File: src/rtl/cache_line_arbiter_if.sv
// Bundles the icache, dcache and cacheline-adaptor miss-path signals shared by the arbiter.
// The master modport is the arbiter's view; slave is the view of the caches and the adaptor around it.
interface cache_line_arbiter_if #(
    parameter int LINE_WIDTH = 256,
    parameter int ADDR_WIDTH = 32
);
    logic                  i_pmem_read;
    logic [ADDR_WIDTH-1:0] i_pmem_address;
    logic [LINE_WIDTH-1:0] i_pmem_rdata;
    logic                  i_pmem_resp;

    logic                  d_pmem_read;
    logic                  d_pmem_write;
    logic [ADDR_WIDTH-1:0] d_pmem_address;
    logic [LINE_WIDTH-1:0] d_pmem_wdata;
    logic [LINE_WIDTH-1:0] d_pmem_rdata;
    logic                  d_pmem_resp;

    logic                  mem_read;
    logic                  mem_write;
    logic [ADDR_WIDTH-1:0] mem_address;
    logic [LINE_WIDTH-1:0] mem_wdata;
    logic [LINE_WIDTH-1:0] mem_rdata;
    logic                  mem_resp;

    modport master (
        input  i_pmem_read, i_pmem_address,
        output i_pmem_rdata, i_pmem_resp,
        input  d_pmem_read, d_pmem_write, d_pmem_address, d_pmem_wdata,
        output d_pmem_rdata, d_pmem_resp,
        output mem_read, mem_write, mem_address, mem_wdata,
        input  mem_rdata, mem_resp
    );

    modport slave (
        output i_pmem_read, i_pmem_address,
        input  i_pmem_rdata, i_pmem_resp,
        output d_pmem_read, d_pmem_write, d_pmem_address, d_pmem_wdata,
        input  d_pmem_rdata, d_pmem_resp,
        input  mem_read, mem_write, mem_address, mem_wdata,
        output mem_rdata, mem_resp
    );
endinterface

File: src/rtl/cache_line_arbiter.sv
// Shares one cacheline-adaptor port between icache fills and dcache fills/writebacks, one whole line at a time.
// Latency: grant drives memory 1 cycle after the request; resp passes through combinationally; 1 idle cycle after each resp.
// Backpressure: a loser simply keeps its request high until granted. Define ARB_ROUND_ROBIN_EN for alternating priority.
module cache_line_arbiter #(
    parameter int LINE_WIDTH = 256,
    parameter int ADDR_WIDTH = 32
) (
    input  logic                 clk,
    input  logic                 rst,
    cache_line_arbiter_if.master bus
);
    localparam logic [LINE_WIDTH-1:0] LINE_ZERO = '0;
    localparam logic [ADDR_WIDTH-1:0] ADDR_ZERO = '0;

    typedef enum logic [1:0] {
        IDLE    = 2'd0,
        SERVE_I = 2'd1,
        SERVE_D = 2'd2
    } state_t;

    state_t state;
    state_t state_nxt;
    logic   d_req;
    logic   prefer_i;

    assign d_req = bus.d_pmem_read | bus.d_pmem_write;

`ifdef ARB_ROUND_ROBIN_EN
    logic last_d;

    // Remember who was granted last so a contested IDLE goes to the other side.
    always_ff @(posedge clk) begin
        if (rst) begin
            last_d <= 1'b0;
        end else if (state == IDLE && state_nxt == SERVE_D) begin
            last_d <= 1'b1;
        end else if (state == IDLE && state_nxt == SERVE_I) begin
            last_d <= 1'b0;
        end
    end

    assign prefer_i = last_d;
`else
    assign prefer_i = 1'b0;
`endif

    always_ff @(posedge clk) begin
        if (rst) begin
            state <= IDLE;
        end else begin
            state <= state_nxt;
        end
    end

    always_comb begin
        state_nxt = state;
        unique case (state)
            IDLE: begin
                if (d_req && !(bus.i_pmem_read && prefer_i)) begin
                    state_nxt = SERVE_D;
                end else if (bus.i_pmem_read) begin
                    state_nxt = SERVE_I;
                end
            end
            SERVE_I, SERVE_D: begin
                // A grant only ends on the adaptor's resp; a dropped request does not abort it.
                if (bus.mem_resp) begin
                    state_nxt = IDLE;
                end
            end
            default: state_nxt = IDLE;
        endcase
    end

    always_comb begin
        bus.mem_read     = 1'b0;
        bus.mem_write    = 1'b0;
        bus.mem_address  = ADDR_ZERO;
        bus.mem_wdata    = LINE_ZERO;
        bus.i_pmem_rdata = LINE_ZERO;
        bus.i_pmem_resp  = 1'b0;
        bus.d_pmem_rdata = LINE_ZERO;
        bus.d_pmem_resp  = 1'b0;
        unique case (state)
            SERVE_I: begin
                bus.mem_read     = bus.i_pmem_read;
                bus.mem_address  = bus.i_pmem_address;
                bus.i_pmem_rdata = bus.mem_rdata;
                bus.i_pmem_resp  = bus.mem_resp;
            end
            SERVE_D: begin
                // Read and write together is resolved as a writeback.
                bus.mem_read     = bus.d_pmem_read & ~bus.d_pmem_write;
                bus.mem_write    = bus.d_pmem_write;
                bus.mem_address  = bus.d_pmem_address;
                bus.mem_wdata    = bus.d_pmem_wdata;
                bus.d_pmem_rdata = bus.mem_rdata;
                bus.d_pmem_resp  = bus.mem_resp;
            end
            default: ;
        endcase
    end

    d_rw_exclusive: assert property (@(posedge clk) disable iff (rst)
        !(bus.d_pmem_read && bus.d_pmem_write));

endmodule

File: src/flat_wrapper.sv
// flat-port wrapper written by rule: the top's interface ports become plain ports
module cache_line_arbiter_flat 
#(
    parameter int LINE_WIDTH = 256,
    parameter int ADDR_WIDTH = 32
)
  (clk, rst, bus_i_pmem_read, bus_i_pmem_address, bus_i_pmem_rdata, bus_i_pmem_resp, bus_d_pmem_read, bus_d_pmem_write, bus_d_pmem_address, bus_d_pmem_wdata, bus_d_pmem_rdata, bus_d_pmem_resp, bus_mem_read, bus_mem_write, bus_mem_address, bus_mem_wdata, bus_mem_rdata, bus_mem_resp);
  cache_line_arbiter_if #(.LINE_WIDTH(LINE_WIDTH), .ADDR_WIDTH(ADDR_WIDTH)) bus_i ();
  input  logic clk;
  input  logic rst;
  input wire logic [$bits(bus_i.i_pmem_read)-1:0] bus_i_pmem_read;
  input wire logic [$bits(bus_i.i_pmem_address)-1:0] bus_i_pmem_address;
  output wire logic [$bits(bus_i.i_pmem_rdata)-1:0] bus_i_pmem_rdata;
  output wire logic [$bits(bus_i.i_pmem_resp)-1:0] bus_i_pmem_resp;
  input wire logic [$bits(bus_i.d_pmem_read)-1:0] bus_d_pmem_read;
  input wire logic [$bits(bus_i.d_pmem_write)-1:0] bus_d_pmem_write;
  input wire logic [$bits(bus_i.d_pmem_address)-1:0] bus_d_pmem_address;
  input wire logic [$bits(bus_i.d_pmem_wdata)-1:0] bus_d_pmem_wdata;
  output wire logic [$bits(bus_i.d_pmem_rdata)-1:0] bus_d_pmem_rdata;
  output wire logic [$bits(bus_i.d_pmem_resp)-1:0] bus_d_pmem_resp;
  output wire logic [$bits(bus_i.mem_read)-1:0] bus_mem_read;
  output wire logic [$bits(bus_i.mem_write)-1:0] bus_mem_write;
  output wire logic [$bits(bus_i.mem_address)-1:0] bus_mem_address;
  output wire logic [$bits(bus_i.mem_wdata)-1:0] bus_mem_wdata;
  input wire logic [$bits(bus_i.mem_rdata)-1:0] bus_mem_rdata;
  input wire logic [$bits(bus_i.mem_resp)-1:0] bus_mem_resp;
  assign bus_i.i_pmem_read = bus_i_pmem_read;
  assign bus_i.i_pmem_address = bus_i_pmem_address;
  assign bus_i_pmem_rdata = bus_i.i_pmem_rdata;
  assign bus_i_pmem_resp = bus_i.i_pmem_resp;
  assign bus_i.d_pmem_read = bus_d_pmem_read;
  assign bus_i.d_pmem_write = bus_d_pmem_write;
  assign bus_i.d_pmem_address = bus_d_pmem_address;
  assign bus_i.d_pmem_wdata = bus_d_pmem_wdata;
  assign bus_d_pmem_rdata = bus_i.d_pmem_rdata;
  assign bus_d_pmem_resp = bus_i.d_pmem_resp;
  assign bus_mem_read = bus_i.mem_read;
  assign bus_mem_write = bus_i.mem_write;
  assign bus_mem_address = bus_i.mem_address;
  assign bus_mem_wdata = bus_i.mem_wdata;
  assign bus_i.mem_rdata = bus_mem_rdata;
  assign bus_i.mem_resp = bus_mem_resp;
  cache_line_arbiter #(.LINE_WIDTH(LINE_WIDTH), .ADDR_WIDTH(ADDR_WIDTH)) u_core (.clk(clk), .rst(rst), .bus(bus_i));
endmodule
File: config.mk
export PLATFORM = ihp-sg13g2
export DESIGN_NAME = cache_line_arbiter_flat
export DESIGN_NICKNAME = d
export VERILOG_FILES = /design/src/rtl/cache_line_arbiter_if.sv /design/src/rtl/cache_line_arbiter.sv /design/src/flat_wrapper.sv
export SDC_FILE = /design/constraint.sdc
export NUM_CORES = 1
export LEC_CHECK = 0
export BUFFER_PORTS_ARGS = -buffer_cell sg13g2_buf_4
export CELL_PAD_IN_SITES_DETAIL_PLACEMENT = 1
export CELL_PAD_IN_SITES_GLOBAL_PLACEMENT = 1
export CORE_AREA = 25 25 444 447
export CTS_CLUSTER_SIZE = 8
export DETAILED_ROUTE_END_ITERATION = 10
export DIE_AREA = 0 0 469 472
export HOLD_SLACK_MARGIN = 0.02
export PLACE_DENSITY = 0.38
export SYNTH_ARGS = -nofsm -noshare
export SYNTH_HDL_FRONTEND = slang
export SYNTH_SLANG_ARGS = --single-unit
File: constraint.sdc
create_clock -name clk -period 2.35 [get_ports clk]
set_input_delay 0.47 -clock clk [delete_from_list [all_inputs] [get_ports clk]]
set_output_delay 0.47 -clock clk [all_outputs]
set_load 0.005 [all_outputs]
==> metrics, run 1 <==
run status=finished, final reports clean; yosys warns=1; fraction of final layout cells with drive strength greater than 1=0.5923; number of gates given a new drive strength after cts=0; commonest cells after routing, fill and taps aside=buf_4 (1389), and2_1 (772), buf_1 (128); sinks on the clock net=2; power per cell area=~89 mW/mm^2; total overflow reported by the global router=0; transition at the pin with the smallest max-transition slack=0.2975 ns; total routed wire length on the Metal2 layer=94300 um; Post-Route Skew=about 0.0003 ns; CTS HTree Levels=1; number of nets still failing antenna checks after routing=0; Avg Inst Size Synth=10.81 sq um; buffers from clock root to sink, at most=2; RSZ-0062 raised after global routing=false; routed via count=12.60k; # fillers=13.70k; flip-flop and latch count after synthesis=2; worst flop-to-flop path endpoint=u_core.state[1]$_SDFFE_PP0P_; area of the core=about 0.18 sq mm; area enclosed by the die boundary=0.2214 sq mm; chip width=469 um; most common library cell in the layout ignoring fill and taps=buf_4; Peak Freq=about 0.51 GHz; Metal4 routed WL=between 2000 and 3000 um; Skew-Pair Late Insertion Delay=about 0.12 ns; final-report setup violation count=0; Nets=around 3.0k; number of global-route vias before repair=roughly 14k; # Max-Cap Violations=0; gp weighted congestion=0.7731; Final Slew Violations=0; antenna violations before repair=6; sequential cell area fraction in the yosys report=0.009594; data required time of the critical path=between 1.5 and 2 ns; VDD IR max=between 4 and 5 mV; multi-input logic area=~0.0075 sq mm; register with the highest flop count=u_core.state; initial core utilization=0.05816; maximum number of pins on one net before global-route repair=9; Post-Route WL=between 150000 and 200000 um; total iterations of the first detailed-routing run=4; TritonCTS clock tree=built; Layout Area Growth over Synthesis=187.6%; hold-critical path depth=1; die height=472 um; number of tap cells added at floorplan=0; critical hold path startpoint=u_core.state[1]$_SDFFE_PP0P_; max FFs per register=2; post-route minimum period=just under 2 ns; fraction of the cycle the final worst path needs=0.8355; worst reg2reg path depth=2; buffers added on ports=approximately 1.4k; Yosys cell types=14; Reg clk slew, reported paths=~0.020 ns; leakage=between 9000 and 10000 nW; final instance area=between 0.02 and 0.03 sq mm; per-cell via count in the routed design=approximately 5.2; global-route wire length before repair=220800 um; Placed Area=between 0.02 and 0.03 sq mm; Min-Delay Endpoint=u_core.state[0]$_SDFFE_PP0P_; worst reg2reg path startpoint=u_core.state[1]$_SDFFE_PP0P_; placed wire-length estimate after detailed placement=around 180000 um; total CTS buffers=3; total area of sequential cells=roughly 98 sq um; Worst slew margin=0.8814; CP Class=flop to output pin; number of design-rule violations left by the first detailed-router iteration=740; Max Fanout on Critical Path=8; number of I/O pins=between 1k and 1.5k; std cell rows=111; Final Hold Viols=0; synthesized instance count=approximately 950; path category of the worst min-delay check=flop to flop; post-route total power=0.002618 W; hold buffer count at cts=0; post-CTS repair timing setup buffer count=0; routed wire length per instance=between 70 and 80 um; total standard cell area after synthesis=between 0.01 and 0.015 sq mm; DRC violation count after routing=0; endpoint type of the worst setup path=output pin; pins over their fanout limit=0; setup slack on the worst flop-to-flop path=around 1.7 ns; clock root cell=buf_16; final sum of negative setup slack=0 ns; top flop regs=u_core.state x2; launching element type of the critical path=flop; Data arrival, critical path=approximately 1.5 ns; core occupancy in the finished layout=0.1673; wire length on Metal3=between 80000 and 90000 um; Overall Global Routing Usage=0.1040
[worst max-delay path, stage by stage (launching register included)]
cell      delay [ns]
dfrbpq_1        0.23
nor2b_2         0.24
buf_8           0.14
buf_8           0.09
buf_1           0.26
buf_1           0.16
and2_1          0.12
buf_4           0.12
[cell families (layout without fill, tap and decap cells)]
kind of cell,count (synthesis),in the layout,synth area share
buf+inv,128,1581,0.2599
other cells,1,6,0.0007107
flops,2,2,0.009594
simple gates,780,780,0.6936
compound gates,34,34,0.03612
[metal layers]
layer	up-vias	share of wire	track usage
Metal1	5701	-	-
Metal2	6601	0.51	0.2352
Metal3	274	0.47	0.1787
Metal4	24	0.015	0.005839
Metal5	-	0.0038	0.001547
[synthesized netlist by cell type]
master / number / area share
nor3_1: 2 / 0.0018
tiehi: 1 / 0.00071
nor2b_1: 2 / 0.0018
nor2b_2: 2 / 0.0025
nor2_1: 1 / 0.00071
nor4_1: 1 / 0.0011
dfrbpq_1: 2 / 0.0096
buf_16: 17 / 0.076
inv_1: 34 / 0.018
buf_8: 67 / 0.15
buf_2: 5 / 0.0044
and2_1: 772 / 0.69
buf_4: 5 / 0.0071
a22oi_1: 34 / 0.036
[per-stage QoR]
step / setup slack (ns) / cells / hold WS, ns
floorplan: 1.139 / 946 / 0.2837
global placement: 0.5621 / 2396 / 0.3073
detailed placement: 0.5141 / 2396 / 0.3204
CTS: 0.3475 / 2399 / 0.3421
global route: 0.2414 / 2403 / 0.3785
finish: 0.3865 / 2403 / 0.3450
[layout make-up]
class	instances	area share
diodes	4	0.0007412
inverters	34	0.006300
multi-input cells	814	0.2537
tie cells	2	0.0004941
clock buffers	3	0.004632
flip-flops and latches	2	0.003335
repair buffers	1544	0.7308
[worst max path at each step]
stage | startpoint | end | slack (ns) | depth (start not counted)
CTS | u_core.state[1]$_SDFFE_PP0P_ | bus_mem_wdata[105] | 0.35 | 7
floorplan | u_core.state[0]$_SDFFE_PP0P_ | bus_i_pmem_rdata[155] | 1.14 | 6
detailed placement | u_core.state[1]$_SDFFE_PP0P_ | bus_mem_wdata[105] | 0.51 | 7
finish | u_core.state[1]$_SDFFE_PP0P_ | bus_mem_wdata[105] | 0.39 | 7
global placement | u_core.state[1]$_SDFFE_PP0P_ | bus_mem_wdata[37] | 0.56 | 7
global route | u_core.state[1]$_SDFFE_PP0P_ | bus_mem_wdata[105] | 0.24 | 7
[power breakdown]
group	switching, W	total [W]	internal (W)
Clock	0.0000289	0.000222	0.000185
Sequential	0.00000188	0.0000504	0.0000485
Combinational	0.00101	0.00235	0.00134
Total	0.00104	0.00262	0.00157
Power figures use the tool's default switching activity.
==> run 2: changes to the inputs <==
--- a/config.mk
+++ b/config.mk
@@ -5,15 +5,16 @@
 export SDC_FILE = /design/constraint.sdc
 export NUM_CORES = 1
 export LEC_CHECK = 0
+export ABC_AREA = 1
 export BUFFER_PORTS_ARGS = -buffer_cell sg13g2_buf_4
 export CELL_PAD_IN_SITES_DETAIL_PLACEMENT = 1
 export CELL_PAD_IN_SITES_GLOBAL_PLACEMENT = 1
-export CORE_AREA = 25 25 444 447
+export CORE_AREA = 25 25 445 448
 export CTS_CLUSTER_SIZE = 8
 export DETAILED_ROUTE_END_ITERATION = 10
-export DIE_AREA = 0 0 469 472
+export DIE_AREA = 0 0 470 473
 export HOLD_SLACK_MARGIN = 0.02
-export PLACE_DENSITY = 0.38
+export PLACE_DENSITY = 0.41
 export SYNTH_ARGS = -nofsm -noshare
 export SYNTH_HDL_FRONTEND = slang
 export SYNTH_SLANG_ARGS = --single-unit
==> constraint.sdc (replaced) <==
create_clock -name clk -period 1.7 [get_ports clk]
set_input_delay 0.34 -clock clk [delete_from_list [all_inputs] [get_ports clk]]
set_output_delay 0.34 -clock clk [all_outputs]
set_load 0.005 [all_outputs]
==> run 2 against run 1 <==
Against the previous run:
- first-iteration DRC count is 27% higher
- highest routed layer unchanged
- routed wire length is 3.6% higher
- clock skew about the same
- sequential power grew 53%
- clock power up 37%
- via count grew 8.0%
- die area up 0.43%
- final cell count grew 13%
- register-to-register slack worse by 0.77 ns
- worst setup slack worse by 0.30 ns
- design area up 5.3%
==> metrics, run 2 <==
synthesized instance count=1241; Peak Freq=between 0.6 and 0.7 GHz; global-route wire length before repair=227600 um; transition at the pin with the smallest max-transition slack=around 0.48 ns; total iterations of the first detailed-routing run=4; most common library cell in the layout ignoring fill and taps=buf_4; pins over their fanout limit=0; top-count cell post-synth=nor2_1; most frequently used flop master after synthesis=dfrbpq_1; sequential cell area fraction in the yosys report=0.009298; area of the core=about 0.18 sq mm; top cell type's share of synthesized area=0.2872; register with the highest flop count=u_core.state; Avg Inst Size Synth=approximately 8.5 sq um; CTS HTree Levels=1; total CTS buffers=3; post-route minimum period=about 1.6 ns; routed wire length per instance=around 71 um; buffers added on ports=1385; number of global-route vias before repair=about 15k; data required time of the critical path=roughly 1.4 ns; yosys warns=1; Worst slew margin=0.8100; power per cell area=~170 mW/mm^2; std cell rows=~110; # Max-Cap Violations=0; non-filler instance count after layout=roughly 2.7k; synth cell count leaders=nor2_1 (417), inv_1 (291), nor2b_1 (256); Critical-path top delay cell=o21ai_1; run status=finished, final reports clean; top cells by area in the synthesized netlist=nor2_1 (29%), nor2b_1 (22%), inv_1 (15%), nor2_2 (10%), buf_4 (9.1%); hold buffer count at cts=0; final-report setup violation count=0; CP Class=flop to output pin; # fillers=around 14k; gp weighted congestion=0.7208; TritonCTS clock tree=built; area enclosed by the die boundary=between 0.2 and 0.25 sq mm; Reg clk slew, reported paths=0.02 ns; total overflow reported by the global router=0; highest routing layer actually used=Metal5; number of nets still failing antenna checks after routing=0; Max Fanout on Critical Path=7; Overall Global Routing Usage=0.1073; final instance area=between 0.03 and 0.04 sq mm; flip-flop and latch count after synthesis=2; antenna cell count=0; Layout Area Growth over Synthesis=193.6%; DRC violation count after routing=0; Nets=roughly 3.3k; leakage=about 9200 nW; total routed wire length on the Metal2 layer=103800 um; Yosys cell types=19; total standard cell area after synthesis=between 0.01 and 0.015 sq mm; placed wire-length estimate after detailed placement=186400 um; clock root cell=buf_16; Metal4 routed WL=around 5200 um; chip width=around 470 um; commonest cells after routing, fill and taps aside=buf_4 (1399), nor2_1 (417), inv_1 (291); Placed Cells=2718; Placed Area=0.03072 sq mm; cell taking the most area after synthesis=nor2_1; buffers from clock root to sink, at most=2; antenna violations before repair=9; VDD IR max=2.939 mV; crit-path max cell delay=approximately 0.3 ns; wire length on Metal3=83020 um; endpoint type of the worst setup path=output pin; ordered cell list for the critical path=nand2b_2 > buf_8 > buf_8 > buf_1 > o21ai_1 > buf_4; initial core utilization=0.05987; launching element type of the critical path=flop; Post-Route WL=approximately 190000 um; number of design-rule violations left by the first detailed-router iteration=about 940; per-cell via count in the routed design=about 5.0; top flop regs=u_core.state x2; max FFs per register=2; cell occurring most often along the worst timing path=buf_8; sinks on the clock net=2; maximum number of pins on one net before global-route repair=9; Data arrival, critical path=roughly 1.3 ns; routed via count=~14k; fraction of final layout cells with drive strength greater than 1=0.5780; post-route total power=0.005106 W; number of I/O pins=roughly 1.4k; Post-Route Skew=~0.000068 ns; die height=about 470 um; Final Slew Violations=0; RSZ-0062 raised after global routing=true; number of tap cells added at floorplan=0; path category of the worst min-delay check=flop to flop; fraction of the cycle the final worst path needs=0.9477; Skew-Pair Late Insertion Delay=0.12 ns; Final Hold Viols=0
==> run 2: changes by cell type in the layout (fill, tap and decap cells not counted), sizes merged, moves of 3 or more <==
cell,previous run,this run
inv,34,292
antennanp,4,0
buf,1547,1577
nor2,1,517
and2,772,1
a22oi,34,0
nand2b,0,3
o21ai,0,34
nand2,0,36
nor2b,4,256
==> run 2: per-stage QoR <==
stage | util | hold WS (ns) | TNS, ns | worst slack [ns]
floorplan | - | 0.3544 | 0 | 0.6422
global placement | 0.1744 | 0.3585 | -0.1281 | -0.1281
detailed placement | 0.1745 | 0.3575 | -0.4430 | -0.1638
CTS | 0.1757 | 0.3410 | 0 | 0.02428
global route | 0.1758 | 0.3661 | -0.01893 | -0.01757
finish | 0.1758 | 0.3338 | 0 | 0.08894
==> run 2: per-layer routing <==
metal	track usage	vias up
Metal5	0.0006508	-
Metal1	-	6355
Metal4	0.007465	16
Metal3	0.1662	253
Metal2	0.2652	6982
==> run 2: final timing paths <==
kind | cells past startpoint | to | startpoint | slack (ns)
min | 2 | u_core.state[1]$_SDFFE_PP0P_ | u_core.state[1]$_SDFFE_PP0P_ | 0.33
max | 6 | bus_mem_address[9] | u_core.state[1]$_SDFFE_PP0P_ | 0.09
min reg2reg | 2 | u_core.state[1]$_SDFFE_PP0P_ | u_core.state[1]$_SDFFE_PP0P_ | 0.33
max reg2reg | 5 | u_core.state[0]$_SDFFE_PP0P_ | u_core.state[1]$_SDFFE_PP0P_ | 0.93
==> run 2: final cells by class <==
type / count / area, sq um / area share
clock buffer: 3 / 136.1 / 0.004398
timing repair buffer: 1574 / 21990 / 0.7108
multi-input combinational: 852 / 7105 / 0.2297
sequential: 2 / 101.6 / 0.003284
inverter: 292 / 1591 / 0.05143
tie: 2 / 14.52 / 0.0004692
==> run 2: cells by family after synthesis <==
kind of cell / count (synthesis) / share of synthesized area
AOI/OAI and AO/OA: 36 / 0.03099
xor gates and xnor gates: 1 / 0.001377
buffers and inverters: 386 / 0.3163
DFF: 2 / 0.009298
other: 1 / 0.0006887
and+or+nand+nor: 815 / 0.6414
==> run 2: worst max-delay path, delay by kind of cell, from the launching register on <==
| family | cells | cell delay (ns) |
|---|---|---|
| AOI/OAI and AO/OA | 1 | 0.30 |
| buffers and inverters | 4 | 0.53 |
| DFF | 1 | 0.20 |
| and+or+nand+nor | 1 | 0.13 |
==> run 2: where the power goes <==
| part | switching, W | internal [W] |
|---|---|---|
| sequential | 0.00000459 | 0.0000725 |
| combinational | 0.00226 | 0.00246 |
| clock | 0.0000401 | 0.000255 |
| total | 0.00231 | 0.00279 |
==> run 2: what timing repair did <==
item / CTS / global route
setup buffers: 4 / 0
pin swaps: 1 / 1
endpoints found under the setup margin: 384 / 29
resized for setup: 3 / 6
==> run 3: changes to the inputs <==
==> constraint.sdc (replaced) <==
create_clock -name clk -period 1.7 [get_ports clk]
set_input_delay 0 -clock clk [delete_from_list [all_inputs] [get_ports clk]]
set_output_delay 0 -clock clk [all_outputs]
set_load 0.005 [all_outputs]
==> run 3 against run 2 <==
Against the previous run:
- clock power rose by 2%
- sequential share of layout area barely moved
- combinational power fell by 2%
- critical path depth rose by 1
- worst setup slack improved by 0.17 ns
- power fell by 1.8%
- die area did not move
- clock skew rose by 0.00084 ns
- via count fell by 1.0%
- first-iteration DRC count fell by 2.0%
- final cell count fell by 0.88%
- critical endpoint is now bus_i_pmem_rdata[210]
- highest routed layer unchanged
==> metrics, run 3 (synthesized netlist as in run 2, its figures left out) <==
Data arrival, critical path=1.44 ns; critical path endpoint=bus_i_pmem_rdata[210]; max FFs per register=2; total iterations of the first detailed-routing run=4; Peak Freq=0.6961 GHz; hold-critical path depth=3; setup slack on the worst flop-to-flop path=0.88 ns; transition at the pin with the smallest max-transition slack=approximately 0.4 ns; Overall Global Routing Usage=0.1075; path category of the worst min-delay check=primary input to flop; top flop regs=u_core.state x2; maximum number of pins on one net before global-route repair=9; most common library cell in the layout ignoring fill and taps=buf_4; placed wire-length estimate after detailed placement=187300 um; Layout Area Growth over Synthesis=189.5%; Post-Route Skew=approximately 0.00091 ns; routed via count=between 10k and 15k; core occupancy in the finished layout=0.1733; per-cell via count in the routed design=about 5; buffers from clock root to sink, at most=2; Final Slew Violations=0; number of nets still failing antenna checks after routing=0; endpoint type of the worst setup path=output pin; power per cell area=between 150 and 200 mW/mm^2; DRC violation count after routing=0; total overflow reported by the global router=0; Skew-Pair Late Insertion Delay=around 0.12 ns; CP Class=flop to output pin; Worst slew margin=0.8432; fraction of the cycle the final worst path needs=0.8450; leakage=9195 nW; worst flop-to-flop path endpoint=u_core.state[0]$_SDFFE_PP0P_; final-report setup violation count=0; antenna violations before repair=5; area of the core=roughly 0.18 sq mm; std cell rows=~110; worst reg2reg path startpoint=u_core.state[1]$_SDFFE_PP0P_; # fillers=~14k; wire length on Metal3=83200 um; final sum of negative setup slack=0 ns; launching element type of the critical path=flop; post-route minimum period=about 1.4 ns; commonest cells after routing, fill and taps aside=buf_4 (1390), nor2_1 (417), inv_1 (291); chip width=around 470 um; gp weighted congestion=about 0.69; CTS HTree Levels=1; initial core utilization=0.05987; number of I/O pins=1386; Max Fanout on Critical Path=8; fraction of final layout cells with drive strength greater than 1=0.5620; number of tap cells added at floorplan=0; antenna cell count=0; area enclosed by the die boundary=about 0.22 sq mm; register with the highest flop count=u_core.state; pins over their fanout limit=0; data required time of the critical path=around 1.7 ns; non-filler instance count after layout=about 2.7k; VDD IR max=between 2 and 3 mV; die height=~470 um; buffers added on ports=between 1k and 1.5k; sinks on the clock net=2; clock root cell=buf_16; # Max-Cap Violations=0; worst reg2reg path depth=5; least setup slack across all paths after layout=between 0.2 and 0.3 ns; TritonCTS clock tree=built; total CTS buffers=3; Nets=between 3k and 4k; RSZ-0062 raised after global routing=false; total routed wire length on the Metal2 layer=~100000 um; run status=finished, final reports clean; number of global-route vias before repair=~14k; Reg clk slew, reported paths=0.02 ns; Metal4 routed WL=5042 um; global-route wire length before repair=227700 um; source of the critical timing path=u_core.state[1]$_SDFFE_PP0P_; routed wire length per instance=between 70 and 80 um; Final Hold Viols=0; number of design-rule violations left by the first detailed-router iteration=~920; worst slack, placed=about 0.32 ns; Placed Cells=roughly 2.7k; post-CTS repair timing setup buffer count=0; Post-Route WL=192700 um; post-route total power=about 0.0050 W
run 3: cell types whose count changed in the layout (fill, tap and decap cells not counted), moves of 2 or more:
| cell | delta |
|---|---|
| buf_4 | -9 |
| dfrbpq_2 | -2 |
| dfrbpq_1 | +2 |
| buf_8 | -10 |
| buf_1 | +29 |
| buf_2 | -36 |
run 3: power by group:
part | switching [W] | internal, W
clock network | 0.0000453 | 0.000255
logic | 0.00225 | 0.00238
registers | 0.00000455 | 0.0000711
total | 0.00230 | 0.00271
run 3: final cells by class:
cell class	instances	area, sq um	area share
repair buffers	1550	21570	0.7070
tie cells	2	14.52	0.0004758
multi-input cells	852	7100	0.2327
inverters	292	1591	0.05216
clock buffers	3	136.1	0.004460
flip-flops and latches	2	97.98	0.003211
run 3: worst max-delay path, cell delays in order, from the launching register on:
cell	delay, ns
dfrbpq_1	0.22
nand2b_1	0.17
buf_8	0.12
buf_1	0.15
buf_1	0.21
buf_1	0.27
nor2_2	0.08
buf_4	0.09
run 3: per-stage QoR:
stage               cell area (sq um)  hold slack [ns]
floorplan                       10550          0.05272
global placement                30350           0.1477
detailed placement              30360           0.1480
CTS                             30510           0.1438
global route                    30510           0.1563
finish                          30510           0.1413
run 3: how the worst min path moves through the flow:
stage                                 from                           end  slack, ns
after floorplan                        rst  u_core.state[1]$_SDFFE_PP0P_       0.05
final                     bus_d_pmem_write  u_core.state[1]$_SDFFE_PP0P_       0.14
after detailed placement               rst  u_core.state[1]$_SDFFE_PP0P_       0.15
after global routing      bus_d_pmem_write  u_core.state[1]$_SDFFE_PP0P_       0.16
after global placement                 rst  u_core.state[1]$_SDFFE_PP0P_       0.15
after CTS                 bus_d_pmem_write  u_core.state[1]$_SDFFE_PP0P_       0.14
run 3: routing by layer:
metal   vias to the layer above  GRT usage  share of wire
Metal2                     6904     0.2668           0.54
Metal5                        -          0        0.00035
Metal1                     6317          -              -
Metal4                        6   0.007185          0.026
Metal3                      238     0.1664           0.43
run 3: what timing repair did:
item                       4_1_cts  5_1_grt
hold endpoints to repair         1        0
hold buffers                     1        0
setup endpoints to repair        0        0
resized for setup                0        0
